===== src/rtl/retire_map_unit_pkg.sv =====
// -----------------------------------------------------------------------------
// retire_map_unit_pkg
//   Shared types and sizes for the commit-side register map and free list.
//   phys_reg_t / arch_reg_t are the physical-tag and architectural-index types.
//   FREE_DEPTH is the number of tags not held by the committed map.
//   FPTR_W is the free-list pointer width, with one extra wrap bit.
// -----------------------------------------------------------------------------
package retire_map_unit_pkg;

  localparam int NUM_PHYS   = 64;
  localparam int NUM_ARCH   = 32;
  localparam int PW         = $clog2(NUM_PHYS);
  localparam int AW         = $clog2(NUM_ARCH);
  localparam int FREE_DEPTH = NUM_PHYS - NUM_ARCH;
  localparam int FPTR_W     = $clog2(FREE_DEPTH) + 1;

  typedef logic [PW-1:0]     phys_reg_t;
  typedef logic [AW-1:0]     arch_reg_t;
  typedef logic [FPTR_W-1:0] fptr_t;

  // Occupancy of a wrap-bit circular buffer: modular difference over full width.
  function automatic fptr_t ptr_count(input fptr_t tail, input fptr_t head);
    return tail - head;
  endfunction

endpackage


===== src/rtl/retire_map_unit_phys_free_list.sv =====
// -----------------------------------------------------------------------------
// retire_map_unit_phys_free_list
//   Circular free list of physical tags. Pushes come from freeing commits,
//   pops from rename allocation. The speculative head moves on allocation.
//   Optional macro RMU_BRANCH_RECOVERY_EN adds an architectural head that moves
//   on each accepted push, and a flush input that rewinds the speculative head
//   onto it.
// Ports
//   clk, rst        clock, synchronous active-high reset
//   push_i          recycle push_pd_i at the tail
//   push_pd_i       superseded physical tag
//   pop_i           rename consumes the tag at the speculative head
//   flush_i         (RMU_BRANCH_RECOVERY_EN only) rewind speculative head
//   alloc_valid_o   list non-empty
//   alloc_pd_o      tag at the speculative head
//   free_count_o    tail - spec_head
// -----------------------------------------------------------------------------
module retire_map_unit_phys_free_list
  import retire_map_unit_pkg::*;
(
  input  logic      clk,
  input  logic      rst,
  input  logic      push_i,
  input  phys_reg_t push_pd_i,
  input  logic      pop_i,
`ifdef RMU_BRANCH_RECOVERY_EN
  input  logic      flush_i,
`endif
  output logic      alloc_valid_o,
  output phys_reg_t alloc_pd_o,
  output fptr_t     free_count_o
);

  phys_reg_t list_q [FREE_DEPTH];
  fptr_t     tail_q, tail_d;
  fptr_t     spec_head_q, spec_head_d;
  fptr_t     count;
  logic      full;
  logic      push_ok;
  logic      pop_ok;
  logic      flush;

`ifdef RMU_BRANCH_RECOVERY_EN
  fptr_t     arch_head_q, arch_head_d;
  assign flush = flush_i;
`else
  assign flush = 1'b0;
`endif

  assign count = ptr_count(tail_q, spec_head_q);
  // Full: same slot index, opposite lap.
  assign full  = (tail_q[FPTR_W-1] != spec_head_q[FPTR_W-1]) &&
                 (tail_q[FPTR_W-2:0] == spec_head_q[FPTR_W-2:0]);

  assign alloc_valid_o = (count != '0);
  assign alloc_pd_o    = list_q[spec_head_q[FPTR_W-2:0]];
  assign free_count_o  = count;

  // A push into a full list is dropped; allocation is blocked during flush.
  assign push_ok = push_i & ~full;
  assign pop_ok  = pop_i & alloc_valid_o & ~flush;

  always_comb begin
    tail_d      = tail_q + fptr_t'(push_ok);
    spec_head_d = spec_head_q + fptr_t'(pop_ok);
`ifdef RMU_BRANCH_RECOVERY_EN
    arch_head_d = arch_head_q + fptr_t'(push_ok);
    // Recovery point includes a freeing commit in the same cycle.
    if (flush) spec_head_d = arch_head_d;
`endif
  end

  always_ff @(posedge clk) begin
    if (rst) begin
      tail_q      <= fptr_t'(FREE_DEPTH);
      spec_head_q <= '0;
`ifdef RMU_BRANCH_RECOVERY_EN
      arch_head_q <= '0;
`endif
      for (int k = 0; k < FREE_DEPTH; k++) begin
        list_q[k] <= phys_reg_t'(NUM_ARCH + k);
      end
    end else begin
      tail_q      <= tail_d;
      spec_head_q <= spec_head_d;
`ifdef RMU_BRANCH_RECOVERY_EN
      arch_head_q <= arch_head_d;
`endif
      if (push_ok) list_q[tail_q[FPTR_W-2:0]] <= push_pd_i;
    end
  end

  a_no_push_when_full: assert property (@(posedge clk) disable iff (rst) !(push_i && full));

endmodule


===== src/rtl/retire_map_unit.sv =====
// -----------------------------------------------------------------------------
// retire_map_unit
//   Commit-side consumer of retired ROB entries. It holds the retirement
//   register file (committed arch->phys map). On a commit that writes a
//   non-zero rd, it recycles the superseded tag into the free list, which feeds
//   rename.
//   Optional macro RMU_BRANCH_RECOVERY_EN adds the flush port. In that build,
//   rrf_map shows the next-state map so that rename can reload its RAT in the
//   same cycle.
// Ports
//   clk, rst        clock, synchronous active-high reset
//   commit_valid    ROB dequeue strobe
//   commit_we       retiring instruction writes rd
//   commit_rd       architectural destination
//   commit_pd       tag allocated to the retiring instruction
//   alloc_req       rename consumes one free tag
//   alloc_valid     free list non-empty
//   alloc_pd        tag offered to rename
//   free_count      number of free tags (0..FREE_DEPTH)
//   rrf_map         flattened map, entry i at [i*PW +: PW]
//   flush           (RMU_BRANCH_RECOVERY_EN only) mispredict recovery
// -----------------------------------------------------------------------------
module retire_map_unit
  import retire_map_unit_pkg::*;
(
  input  logic                   clk,
  input  logic                   rst,
  input  logic                   commit_valid,
  input  logic                   commit_we,
  input  arch_reg_t              commit_rd,
  input  phys_reg_t              commit_pd,
  input  logic                   alloc_req,
  output logic                   alloc_valid,
  output phys_reg_t              alloc_pd,
  output logic [FPTR_W-1:0]      free_count,
`ifdef RMU_BRANCH_RECOVERY_EN
  input  logic                   flush,
`endif
  output logic [NUM_ARCH*PW-1:0] rrf_map
);

  phys_reg_t rrf_q [NUM_ARCH];
  phys_reg_t rrf_d [NUM_ARCH];
  logic      free_commit;
  phys_reg_t old_pd;

  // x0 and non-writing instructions never received a tag from rename.
  assign free_commit = commit_valid & commit_we & (commit_rd != '0);
  assign old_pd      = rrf_q[commit_rd];

  always_comb begin
    for (int i = 0; i < NUM_ARCH; i++) rrf_d[i] = rrf_q[i];
    if (free_commit) rrf_d[commit_rd] = commit_pd;
  end

  always_ff @(posedge clk) begin
    if (rst) begin
      for (int i = 0; i < NUM_ARCH; i++) rrf_q[i] <= phys_reg_t'(i);
    end else begin
      for (int i = 0; i < NUM_ARCH; i++) rrf_q[i] <= rrf_d[i];
    end
  end

  for (genvar g = 0; g < NUM_ARCH; g++) begin : g_map
`ifdef RMU_BRANCH_RECOVERY_EN
    assign rrf_map[g*PW +: PW] = rrf_d[g];
`else
    assign rrf_map[g*PW +: PW] = rrf_q[g];
`endif
  end

  retire_map_unit_phys_free_list u_free_list (
    .clk           (clk),
    .rst           (rst),
    .push_i        (free_commit),
    .push_pd_i     (old_pd),
    .pop_i         (alloc_req),
`ifdef RMU_BRANCH_RECOVERY_EN
    .flush_i       (flush),
`endif
    .alloc_valid_o (alloc_valid),
    .alloc_pd_o    (alloc_pd),
    .free_count_o  (free_count)
  );

endmodule

===== config.mk =====
export PLATFORM = ihp-sg13g2
export DESIGN_NAME = retire_map_unit
export DESIGN_NICKNAME = d
export VERILOG_FILES = /design/src/rtl/retire_map_unit_pkg.sv /design/src/rtl/retire_map_unit_phys_free_list.sv /design/src/rtl/retire_map_unit.sv
export SDC_FILE = /design/constraint.sdc
export NUM_CORES = 1
export LEC_CHECK = 0
export BUFFER_PORTS_ARGS = -buffer_cell sg13g2_buf_2
export CAP_MARGIN = 20
export CORE_MARGIN = 30
export CORE_UTILIZATION = 35
export DETAILED_ROUTE_END_ITERATION = 12
export MAX_ROUTING_LAYER = Metal4
export PLACE_DENSITY = 0.6
export SYNTH_ARGS = -nofsm -noshare
export SYNTH_HDL_FRONTEND = slang
export SYNTH_HIERARCHICAL = 1
export SYNTH_SLANG_ARGS = --single-unit

===== constraint.sdc =====
create_clock -name clk -period 2.4 [get_ports clk]
set_input_delay 0.24 -clock clk [delete_from_list [all_inputs] [get_ports clk]]
set_output_delay 0.24 -clock clk [all_outputs]
set_load 0.005 [all_outputs]

[Yosys cells after proc, flatten, opt, wreduce, memory -nomap -nowiden]
Memory sizes are Yosys's and may differ from the RTL's. A register that Yosys moved wholly into a read port is not among the register bits.
Cells that the tools add are included.
Word-level totals
  flip-flop bits (word level): 12
  memory bits (writable): 384
  bits of input ports: 16
  output and inout port bits: 205
  word-level logic and storage cells: 100
  memories: 2
Memory list
  rrf_q: depth 32, width 6, read ports 33, clocked after memory_dff 0, wr ports 32, line retire_map_unit.sv:42  | phys_reg_t rrf_q [NUM_ARCH];
  u_free_list.list_q: depth 32, width 6, read ports 1, clocked after memory_dff 1, wr ports 32, line retire_map_unit_phys_free_list.sv:34  | phys_reg_t list_q [FREE_DEPTH];
Operators by class
  add/subtract/negate cells: 3
  $lt $le $gt $ge: 2
  equal/unequal tests: 2
  mux-type cells: 46
  bitwise gates (word level): 38
  reduce and logical (&&, ||, !) cells: 5
Operator list (number)
  $mux W6: 34
  $bwmux W192: 1
  $mux W192: 1
  $or A1 B1 Y1: 32
  $demux W6 S5: 1
  $add A6 B1 Y6: 2
  $mux W5: 2
  $mux W1: 7
  $ge A6 B6 Y1 const B: 1
  $lt A6 B1 Y1 const B: 1
  $not A5 Y6: 1
  $reduce_bool A6 Y1: 1
  $reduce_or A6 Y1: 1
  $sub A6 B6 Y6: 1
  $eq A5 B5 Y1: 1
  $reduce_bool A5 Y1: 1
  $and A1 B1 Y1: 4
  $logic_and A1 B1 Y1: 2
  $ne A1 B1 Y1: 1
  $not A1 Y1: 1

[Longest topological paths before layout]
Gate-level depths: netlist (run 1).
  depth in word-level cells: 9
  gate-level depth with buffers: 15
  gate-level depth less buffers: 11

[Hierarchy]
Netlist (run 1), hierarchy kept.
Modules (own cells, without submodules)
  retire_map_unit_phys_free_list: instances 1, cells an instance 1095, area each 20503.0 um^2, seq. area each 9993.7 um^2
  retire_map_unit: instances 1, cells an instance 1060, area each 18577.3 um^2, seq. area each 9111.9 um^2

[Worst setup path after synthesis (run 1)]
No wires, ideal clock.
  path kind: input -> register
  start point: in commit_rd[1]
  end point: mem u_free_list/list_q[25][0] in the netlist's numbering
  setup time: 123 ps
  data arrival time: 1695 ps
  data required time: 2277 ps
  path slack: 582 ps
  cell stages on the path: 14
  buffers on the path: 5
  path through: buf_8 -> buf_4 -> buf_4 -> buf_2 -> mux2_1 -> a221oi_1 -> nand4_1 -> buf_1 -> inv_1 -> nand2_1 -> nor2_1 -> o21ai_1 -> a21oi_1 -> o21ai_1
RTL lines
  start: declaration: line retire_map_unit.sv:30  | input arch_reg_t commit_rd,
  end: declaration: line retire_map_unit_phys_free_list.sv:34

==> out/metrics.yaml, run 1 <==
synthesis.area_um2: 39080
synth_top_area_share_pct: 48.89
setup_viol: 0
p_leak_uw: 4.261
clockBufferDepth: 3
rows: 88
track_usage_pct: 11.95
finalCritPeriodShare_pct: 92.22
drv_slew: 0
ys.flop_type: "dfrbpq_1"
place_area_um2: 43810
die_w_um: 394.2
worstSetupPathType: "flop to output pin"
syn_avg_cell_area_um2: 18.14
ioPinCount: 221
clockRootBuffer: "buf_16"
fillers: 6717
antenna_found_initial: 0
clock_sinks: 390
wl_metal3_um: 46960
grt_pass1_wl_um: 150600
layout_min_cycle_time_ns: 2.213
worst_pin_slew_ns: 0.6171
drv_fanout: 0
numCtsBuffers: 58
p_per_area_nw_per_um2: 352.0
nWellTaps: 0
grt_max_degree: 9
tns_ns: 0
multi_input_area_um2: 17610
ir_worst_vdd_v: 0.004959
hold_path.class: "input port to flop"
cts_tree: "done"
cts_max_level: 3
ys_top_cells_by_count: "dfrbpq_1 (390), mux2_1 (253), nand2_1 (232), buf_1 (150), o21ai_1 (150)"
synth.yosys.seq_area_share_pct: 48.89
port_buffers: 214
wl_per_cell_um: 37.07
clk_latency_ns: 0.29
clkTransAtPathRegs_ns: 0.03
yosysUniqueCellTypes: 41
final_area_um2: 46770
fin_skew_ns: 0.005333
final_util_pct: 42.15
yosysMostFrequentCell: "dfrbpq_1"
status: "finished, final reports clean"
relSlewSlack_pct: 75.39
area_growth_pct: 19.67
seqCellArea_um2: 19110
critPathLaunchType: "flop"
drc: 0
num_vias: 18230
fp.coreArea_um2: 111000
crit_path_end_kind: "output pin"
max_freq_mhz: 451.8
overflow: 0
hold_viol: 0
die_y_um: 394.2
synth_top_area_cell: "dfrbpq_1"
ys_seq_elements: 390
drtIter0Drc: 1194
drive_gt1_share_pct: 12.56
drv_cap: 0
hpwlAfterDp_um: 86650
routed_via_density: 6.360
wl_metal4_um: 5447
synth_cells: 2155
crit_path_max_fanout: 8
synthTopCellsByArea: "dfrbpq_1 (49%), mux2_1 (12%), mux4_1 (5.9%), nand2_1 (4.3%), o21ai_1 (3.5%)"
place_congestion: 0.7102
die_area_um2: 155400
synth_warnings: 4
fin_nets: 2876
wl_um: 106200
antennaDiodeCount: 0
metal2_length_um: 53830
worst_ep_required_time_ns: 2.16
grt_pass1_vias: 18210
first_pass_iters: 5
rsz0062_at_grt: "no"
antenna_left: 0
start_util_pct: 35.22
worstPathArrival_ns: 1.97
==> flip-flops by register name (all words and copies together) (netlist names) <==
register and count:
rrf_q 186, u_free_list/tail_q 6, u_free_list/spec_head_q 6, u_free_list/list_q 192
==> through the flow <==
step | setup WS [ns] | hold slack (ns) | instances | total power [uW]
finish | 0.1867 | 0.1564 | 2866 | 16460
global placement | 0.1572 | 0.2724 | 2799 | 10520
detailed placement | 0.06036 | 0.2784 | 2800 | 10530
global route | 0.02168 | 0.1170 | 2866 | 16910
floorplan | 0.5822 | 0.2630 | 2548 | 9966
CTS | 0.004638 | 0.1062 | 2866 | 16480
==> layout make-up <==
| type | instances | share of cell area [%] |
|---|---|---|
| clock buffer | 65 | 6.304 |
| clock inverter | 1 | 0.01552 |
| inverter | 46 | 0.5586 |
| multi-input combinational | 1490 | 37.66 |
| sequential | 390 | 40.85 |
| tie | 396 | 6.145 |
| timing repair buffer | 478 | 8.469 |
==> worst paths after layout <==
check | from | to | slack (ns) | depth (start not counted)
hold reg to reg | u_free_list/list_q[28][2] | u_free_list/list_q[28][2] | 0.29 | 2
hold / removal | commit_pd[5] | rrf_q[31][5] | 0.16 | 3
setup reg to reg | u_free_list/spec_head_q[1] | u_free_list/list_q[29][2] | 0.28 | 9
setup / recovery | u_free_list/spec_head_q[2] | alloc_pd[4] | 0.19 | 6
==> cells by family after synthesis <==
group	after synthesis	share of synthesized area [%]
AND/OR/NAND/NOR	788	17.62
flip-flops	390	48.89
AO/OA/AOI/OAI	377	9.336
multiplexers	314	17.69
buffers and inverters	272	5.994
XOR/XNOR	11	0.4086
other	3	0.05571
==> what timing repair did <==
item,CTS,global route
setup buffers,0,0
hold endpoints to repair,0,0
resized for setup,0,5
setup endpoints to repair,0,6
hold buffers,0,0
==> worst max-delay path, stage by stage, from the launching register on <==
cell and delay [ns]:
dfrbpq_1 0.24, buf_2 0.19, buf_1 0.36, mux4_1 0.37, mux4_1 0.24, mux2_1 0.17, buf_2 0.10
==> cells in the final DEF, fill, tap and decap left out, types with 7 or more instances in the layout <==
master,Yosys,routed
o21ai_1,150,150
buf_1,150,237
nand2_1,232,232
nor2b_1,65,65
tiehi,2,390
nand2b_1,30,30
nor2_2,22,22
or2_1,128,128
a221oi_1,7,7
and2_1,27,27
nand2_2,10,10
a21oi_1,144,144
nand3_1,96,96
dfrbpq_1,390,390
a22oi_1,50,50
nand4_1,23,23
a21o_1,22,22
mux4_1,61,61
nor2_1,89,89
xnor2_1,8,8
mux2_1,253,253
buf_2,45,236
nor3_1,27,27
inv_1,44,44
buf_16,2,65
==> report_power, final <==
group | internal (uW) | total (uW) | switching, uW
Clock | 3930 | 5960 | 2020
Sequential | 8420 | 8460 | 35.2
Combinational | 768 | 2050 | 1280
Total | 13100 | 16500 | 3330
==> layer usage <==
layer | vias up | GRT usage [%] | share of wire [%]
Metal1 | 8849 | - | -
Metal2 | 8657 | 21.32 | 51
Metal3 | 721 | 13.70 | 44
Metal4 | 0 | 0.3844 | 5.1
Metal5 | - | - | 0
Note: power is estimated with default switching activity, not from simulation.
==> inputs of run 2 (changes only) <==
Settings changed: PLACE_DENSITY 0.6 to 0.62.
Clock period 2.4 ns to 1.8 ns, I/O delays scaled along.
==> run 2 against run 1 <==
Clock skew grew 0.0018 ns. Sequential cell count is the same. Global-route usage grew 0.62 points. Cell count grew 6.5%. Worst setup slack lost 0.14 ns. Clock power grew 34%. Combinational power grew 63%. Final area grew 5.7%.
==> out/metrics.yaml, run 2 (synthesized netlist as in run 1, its figures left out) <==
status: "finished, final reports clean"
cts_hold_buf: 0  # unchanged
worstHoldStart: "commit_pd[0]"
worstPathCellList: "buf_1 > xnor2_1 > nand3_1 > or3_2 > buf_4 > o21ai_1 > buf_1 > a22oi_1"
p_leak_uw: 4.145  # -2.7%
crit_path_max_fanout: 7  # -1
largestRegisters: "u_free_list/list_q x192, rrf_q x186"
worstPathArrival_ns: 1.91  # -0.06 ns
rows: 88  # unchanged
grt_pass1_wl_um: 159000  # +5.5%
cts_max_level: 3  # unchanged
worst_ep_required_time_ns: 1.96  # -0.20 ns
p_per_area_nw_per_um2: 457.1  # +30%
internal_power_uw: 18000  # +37%
switching_power_uw: 4597  # +38%
worstHoldPathCells: 3  # unchanged
r2r.worst_path.cells: 8  # -1
seq_power_share_pct: 49.9  # -1.5 points
layout_min_cycle_time_ns: 1.748
setup_viol: 0  # unchanged
fin_skew_ns: 0.007153  # +0.001820 ns
relSlewSlack_pct: 85.16  # +9.8 points
swShare_pct: 20.34  # +0.089 points
worstSetupPathType: "flop to flop"
drive_gt1_share_pct: 16.61  # +4.0 points
combPwrFrac_pct: 14.8  # +2.4 points
grt_pass1_vias: 19200  # +5.4%
r2r_start: "u_free_list/spec_head_q[2]"
largest_reg_flops: 192  # unchanged
crit_path_end_kind: "flop"
fp.coreArea_um2: 111000  # unchanged
critPathLaunchType: "flop"
antenna_found_initial: 0  # unchanged
numCtsBuffers: 58  # unchanged
cp_common_cell: "buf_1"
die_w_um: 394.2  # unchanged
cp_num_cells: 8  # +2
drtIter0Drc: 1351  # +13%
wl_per_cell_um: 36.51  # -1.5%
cp_num_buf_inv: 3  # unchanged
num_vias: 19090  # +4.7%
hold_path.class: "input port to flop"
max_freq_mhz: 572.0
clockRootBuffer: "buf_16"
slowest_stage: "o21ai_1"
rsz0062_at_grt: "yes"
drv_cap: 0  # unchanged
routed_via_density: 6.254  # -1.7%
worst_pin_slew_ns: 0.3720  # -0.2451 ns
fillers: 6604  # -1.7%
grt_max_degree: 9  # unchanged
antenna_left: 0  # unchanged
hpwlAfterDp_um: 91090  # +5.1%
antennaDiodeCount: 0  # unchanged
drc: 0  # unchanged
layout_common_cells: "tiehi (390), dfrbpq_1 (379), buf_1 (304), buf_2 (273), mux2_1 (250)"
clockBufferDepth: 3  # unchanged
area_growth_pct: 26.53
final_util_pct: 44.56  # +2.4 points
wl_metal4_um: 6741  # +24%
clk_latency_ns: 0.30  # about the same
die_area_um2: 155400  # unchanged
clock_sinks: 390  # unchanged
place_congestion: 0.7226  # +1.7%
nWellTaps: 0  # unchanged
cts_tree: "done"
drv_slew: 0  # unchanged
hold_viol: 0  # unchanged
crit_start: "u_free_list/spec_head_q[2]"
clkTransAtPathRegs_ns: 0.03  # about the same
clockPowerShare_pct: 35.3  # -0.9 points
ir_worst_vdd_v: 0.006736  # +36%
port_buffers: 214  # unchanged
critical_path.max_stage_delay_ns: 0.32  # -0.05 ns
finalCritPeriodShare_pct: 97.13
ioPinCount: 221  # unchanged
fin_nets: 3063  # +6.5%
regMostFlops: "u_free_list/list_q"
power.total_uw: 22600  # +37%
wl_metal3_um: 46640  # -0.68%
overflow: 0  # unchanged
start_util_pct: 35.22  # unchanged
hold-worst-slack_ns: 0.1618  # +0.005336 ns
track_usage_pct: 12.57  # +0.62 points
critPathTopFamily: "simple AND/OR/NAND/NOR gates"
final_common_cell: "tiehi"
drv_fanout: 0  # unchanged
wl_um: 111500  # +4.9%
first_pass_iters: 5  # unchanged
die_y_um: 394.2  # unchanged
metal2_length_um: 58090  # +7.9%
## run 2: per-layer routing
metal   part of all wire (%)  global-route usage [%]
Metal2                    52                   22.98
Metal3                    42                   13.71
Metal4                   6.0                  0.7337
Metal5                     0                       -
## run 2: worst paths after layout
check	to	slack, ns
setup / recovery	u_free_list/list_q[8][3]	0.05
hold / removal	rrf_q[22][0]	0.16
setup reg to reg	u_free_list/list_q[8][3]	0.05
hold reg to reg	u_free_list/list_q[14][1]	0.29
## run 2: area by class of cell
| class | count | area (um^2) | area share (%) |
|---|---|---|---|
| tie cells | 396 | 2874 | 5.812 |
| inverters | 46 | 266.7 | 0.5394 |
| repair buffers | 665 | 6539 | 13.22 |
| clock inverters | 1 | 7.258 | 0.01468 |
| multi-input cells | 1490 | 17690 | 35.77 |
| clock buffers | 65 | 2948 | 5.962 |
| flip-flops and latches | 390 | 19130 | 38.68 |
## run 2: power by group through the flow
stage | clock network (uW) | logic, uW | registers [uW]
after global placement | 0 | 2900 | 11400
final | 7980 | 3340 | 11300
after global routing | 8310 | 3570 | 11300
after CTS | 8000 | 3030 | 11300
after detailed placement | 0 | 2910 | 11400
after floorplan | 0 | 1950 | 11300
## run 2: what timing repair did
item	4_1_cts	5_1_grt
setup buffers	5	28
resized for setup	47	48
pin swaps	3	20
endpoints found under the setup margin	185	121
gates cloned	0	0
## run 2: through the flow
stage	cells	setup TNS [ns]	cell area [um^2]	worst slack, ns
2_1_floorplan	2548	0	41930	0.04216
3_3_place_gp	2954	-22.76	45640	-0.2775
3_5_place_dp	2956	-92.49	45650	-0.6432
4_1_cts	3026	-0.08131	48940	-0.02022
5_1_grt	3053	-0.6274	49450	-0.07942
6_report	3053	0	49450	0.05162
## run 2: tightest hold or removal path, stage by stage
cell and delay, ns:
buf_2 0.12, nand2_1 0.05, a21oi_1 0.05
==> inputs of run 3 (changes only) <==
Settings changed: CORE_MARGIN 30 to 25, CORE_UTILIZATION 35 to 60, PLACE_DENSITY 0.62 to 0.9.
Clock period 1.8 ns to 1.9 ns, I/O delays scaled along.
==> run 3 against run 2 <==
The flow now finishes with violations (setup timing). Clock power shrank 10%. Clock skew grew 0.0030 ns. Sequential power shrank 5%. Largest cell class unchanged. Largest power group unchanged. Highest routed layer unchanged.
==> out/metrics.yaml, run 3 (synthesized netlist as in run 1, its figures left out) <==
drv_fanout: 0  # unchanged
cts_max_level: 3  # unchanged
fillers: 2336  # -65%
worstHoldPathCells: 3  # unchanged
hold-worst-slack_ns: 0.09630  # -0.06547 ns
drv_slew: 0  # unchanged
relSlewSlack_pct: 80.19  # -5.0 points
clkTransAtPathRegs_ns: 0.03  # about the same
crit_path_end_kind: "flop"
overflow: 0  # unchanged
final_common_cell: "tiehi"
combPwrFrac_pct: 14.8  # about the same
fin_skew_ns: 0.01014  # +0.002991 ns
die_area_um2: 93160  # -40%
p_leak_uw: 1.433  # -65%
cts_tree: "done"
largest_reg_flops: 192  # unchanged
r2r.worst_path.cells: 10  # +2
worst_pin_slew_ns: 0.4968  # +0.1248 ns
critPathLaunchType: "flop"
place_area_um2: 44900  # -1.7%
nWellTaps: 0  # unchanged
drtIter0Drc: 2718  # +100%
final_area_um2: 48140  # -2.6%
die_y_um: 305.2  # -23%
p_per_area_nw_per_um2: 435.6  # -4.7%
drv_cap: 0  # unchanged
wl_per_cell_um: 38.91  # +6.6%
port_buffers: 214  # unchanged
largestRegisters: "u_free_list/list_q x192, rrf_q x186"
internal_power_uw: 16520  # -8.2%
grt_max_degree: 9  # unchanged
ir_worst_vdd_v: 0.01091  # +62%
rsz0062_at_grt: "yes"
grt_pass1_wl_um: 161400  # +1.5%
layout_common_cells: "tiehi (390), dfrbpq_1 (387), buf_1 (272), buf_2 (261), mux2_1 (252)"
clockRootBuffer: "buf_8"
antennaDiodeCount: 0  # unchanged
crit_path_max_fanout: 8  # +1
dp_cells: 2892  # -2.2%
layout_min_cycle_time_ns: 2.013  # +0.2643 ns
area_growth_pct: 23.18
hpwlAfterDp_um: 82560  # -9.4%
start_util_pct: 60.66  # +25 points
rows: 67  # -24%
antenna_found_initial: 0  # unchanged
clockPowerShare_pct: 34.2  # -1.1 points
rrSetupSlack_ns: -0.11  # -0.16 ns
grt_pass1_vias: 19880  # +3.6%
fp.coreArea_um2: 64430  # -42%
finalCritPeriodShare_pct: 105.9  # +8.8 points
swShare_pct: 21.19  # +0.85 points
hold_path.class: "input port to flop"
switching_power_uw: 4443  # -3.3%
worstSetupPathType: "flop to flop"
worstPathArrival_ns: 2.18  # +0.27 ns
wl_um: 116100  # +4.1%
regMostFlops: "u_free_list/list_q"
hold_end: "rrf_q[22][5]"
ioPinCount: 221  # unchanged
wl_metal3_um: 48740  # +4.5%
clockBufferDepth: 3  # unchanged
status: "complete, but fails checks"
wl_metal4_um: 16080  # +140%
drc: 0  # unchanged
clock_sinks: 390  # unchanged
antenna_left: 0  # unchanged
routed_via_density: 7.115  # +14%
drive_gt1_share_pct: 15.12  # -1.5 points
numCtsBuffers: 58  # unchanged
seq_power_share_pct: 51.0  # +1.1 points
r2r_start: "u_free_list/tail_q[0]"
violations: "setup timing"
hold_viol: 0  # unchanged
r2r-end: "u_free_list/list_q[3][5]"
worstHoldStart: "commit_pd[5]"
num_vias: 21230  # +11%
max_freq_mhz: 496.8  # -13%
fin_cells: 2983  # -2.3%
metal2_length_um: 51240  # -12%
worst_slack_ns: -0.1127  # -0.1643 ns
die_w_um: 305.2  # -23%
worst_ep_required_time_ns: 2.06  # +0.10 ns
first_pass_iters: 5  # unchanged
place_congestion: 0.7567  # +4.7%
setup_viol: 15  # +15
clk_latency_ns: 0.35  # +0.05 ns
track_usage_pct: 20.72  # +8.2 points
fin_nets: 2993  # -2.3%
==> run 3: per-stage QoR <==
stage / util, % / total power [uW] / TNS [ns] / setup slack (ns)
final: 74.72 / 20970 / -0.3331 / -0.1127
after global routing: 74.72 / 21310 / -3.442 / -0.1920
after CTS: 74.29 / 20500 / 0 / 0.002328
after detailed placement: 69.68 / 13360 / -4.116 / -0.1209
after global placement: 69.68 / 13290 / -1.124 / -0.08542
after floorplan: - / 12590 / 0 / 0.1322
==> run 3: layout make-up <==
class | count | area (um^2) | share of cell area, %
Timing Repair Buffer | 595 | 5496 | 11.42
Sequential cell | 390 | 19110 | 39.70
Clock buffer | 65 | 2752 | 5.717
Clock inverter | 1 | 7.258 | 0.01508
Tie cell | 396 | 2874 | 5.970
Multi-Input combinational cell | 1490 | 17640 | 36.64
Inverter | 46 | 261.3 | 0.5427
==> run 3: routing by layer <==
layer / global-route usage [%] / share of wire [%]
Metal2: 37.16 / 44
Metal4: 1.720 / 14
Metal3: 22.75 / 42
Metal5: - / 0
==> run 3: power groups by stage <==
stage          logic [uW]  registers, uW  clock network (uW)
3_3_place_gp         2540          10800                   0
4_1_cts              2770          10700                7040
2_1_floorplan        1850          10700                   0
6_report             3110          10700                7170
3_5_place_dp         2600          10800                   0
5_1_grt              3240          10700                7380
==> run 3: worst max-delay path, cell delays in order (launching register included) <==
cell and delay [ns]:
dfrbpq_1 0.23, nand2b_2 0.16, a221oi_1 0.19, buf_2 0.16
nor3_2 0.07, xor2_1 0.13, buf_8 0.12, buf_1 0.09
a21oi_2 0.21, nand3_1 0.28, o21ai_1 0.18
==> run 3: how the worst max path moves through the flow <==
stage	startpoint	end	slack, ns	depth (start not counted)
after floorplan	commit_rd[1]	u_free_list/list_q[25][0]	0.13	14
after global placement	commit_rd[1]	u_free_list/list_q[8][5]	-0.09	14
after detailed placement	commit_rd[1]	u_free_list/list_q[29][2]	-0.12	12
after CTS	u_free_list/spec_head_q[2]	alloc_pd[3]	0.002	6
after global routing	u_free_list/tail_q[0]	u_free_list/list_q[3][5]	-0.19	10
final	u_free_list/tail_q[0]	u_free_list/list_q[3][5]	-0.11	10
==> run 3: repair_timing <==
| item | CTS | global route |
|---|---|---|
| setup buffers | 6 | 20 |
| gates resized for setup | 35 | 22 |
| setup endpoints to repair | 107 | 175 |
| endpoints found under the hold margin | 0 | 0 |
| hold buffers | 0 | 0 |
| pin swaps | 3 | 11 |
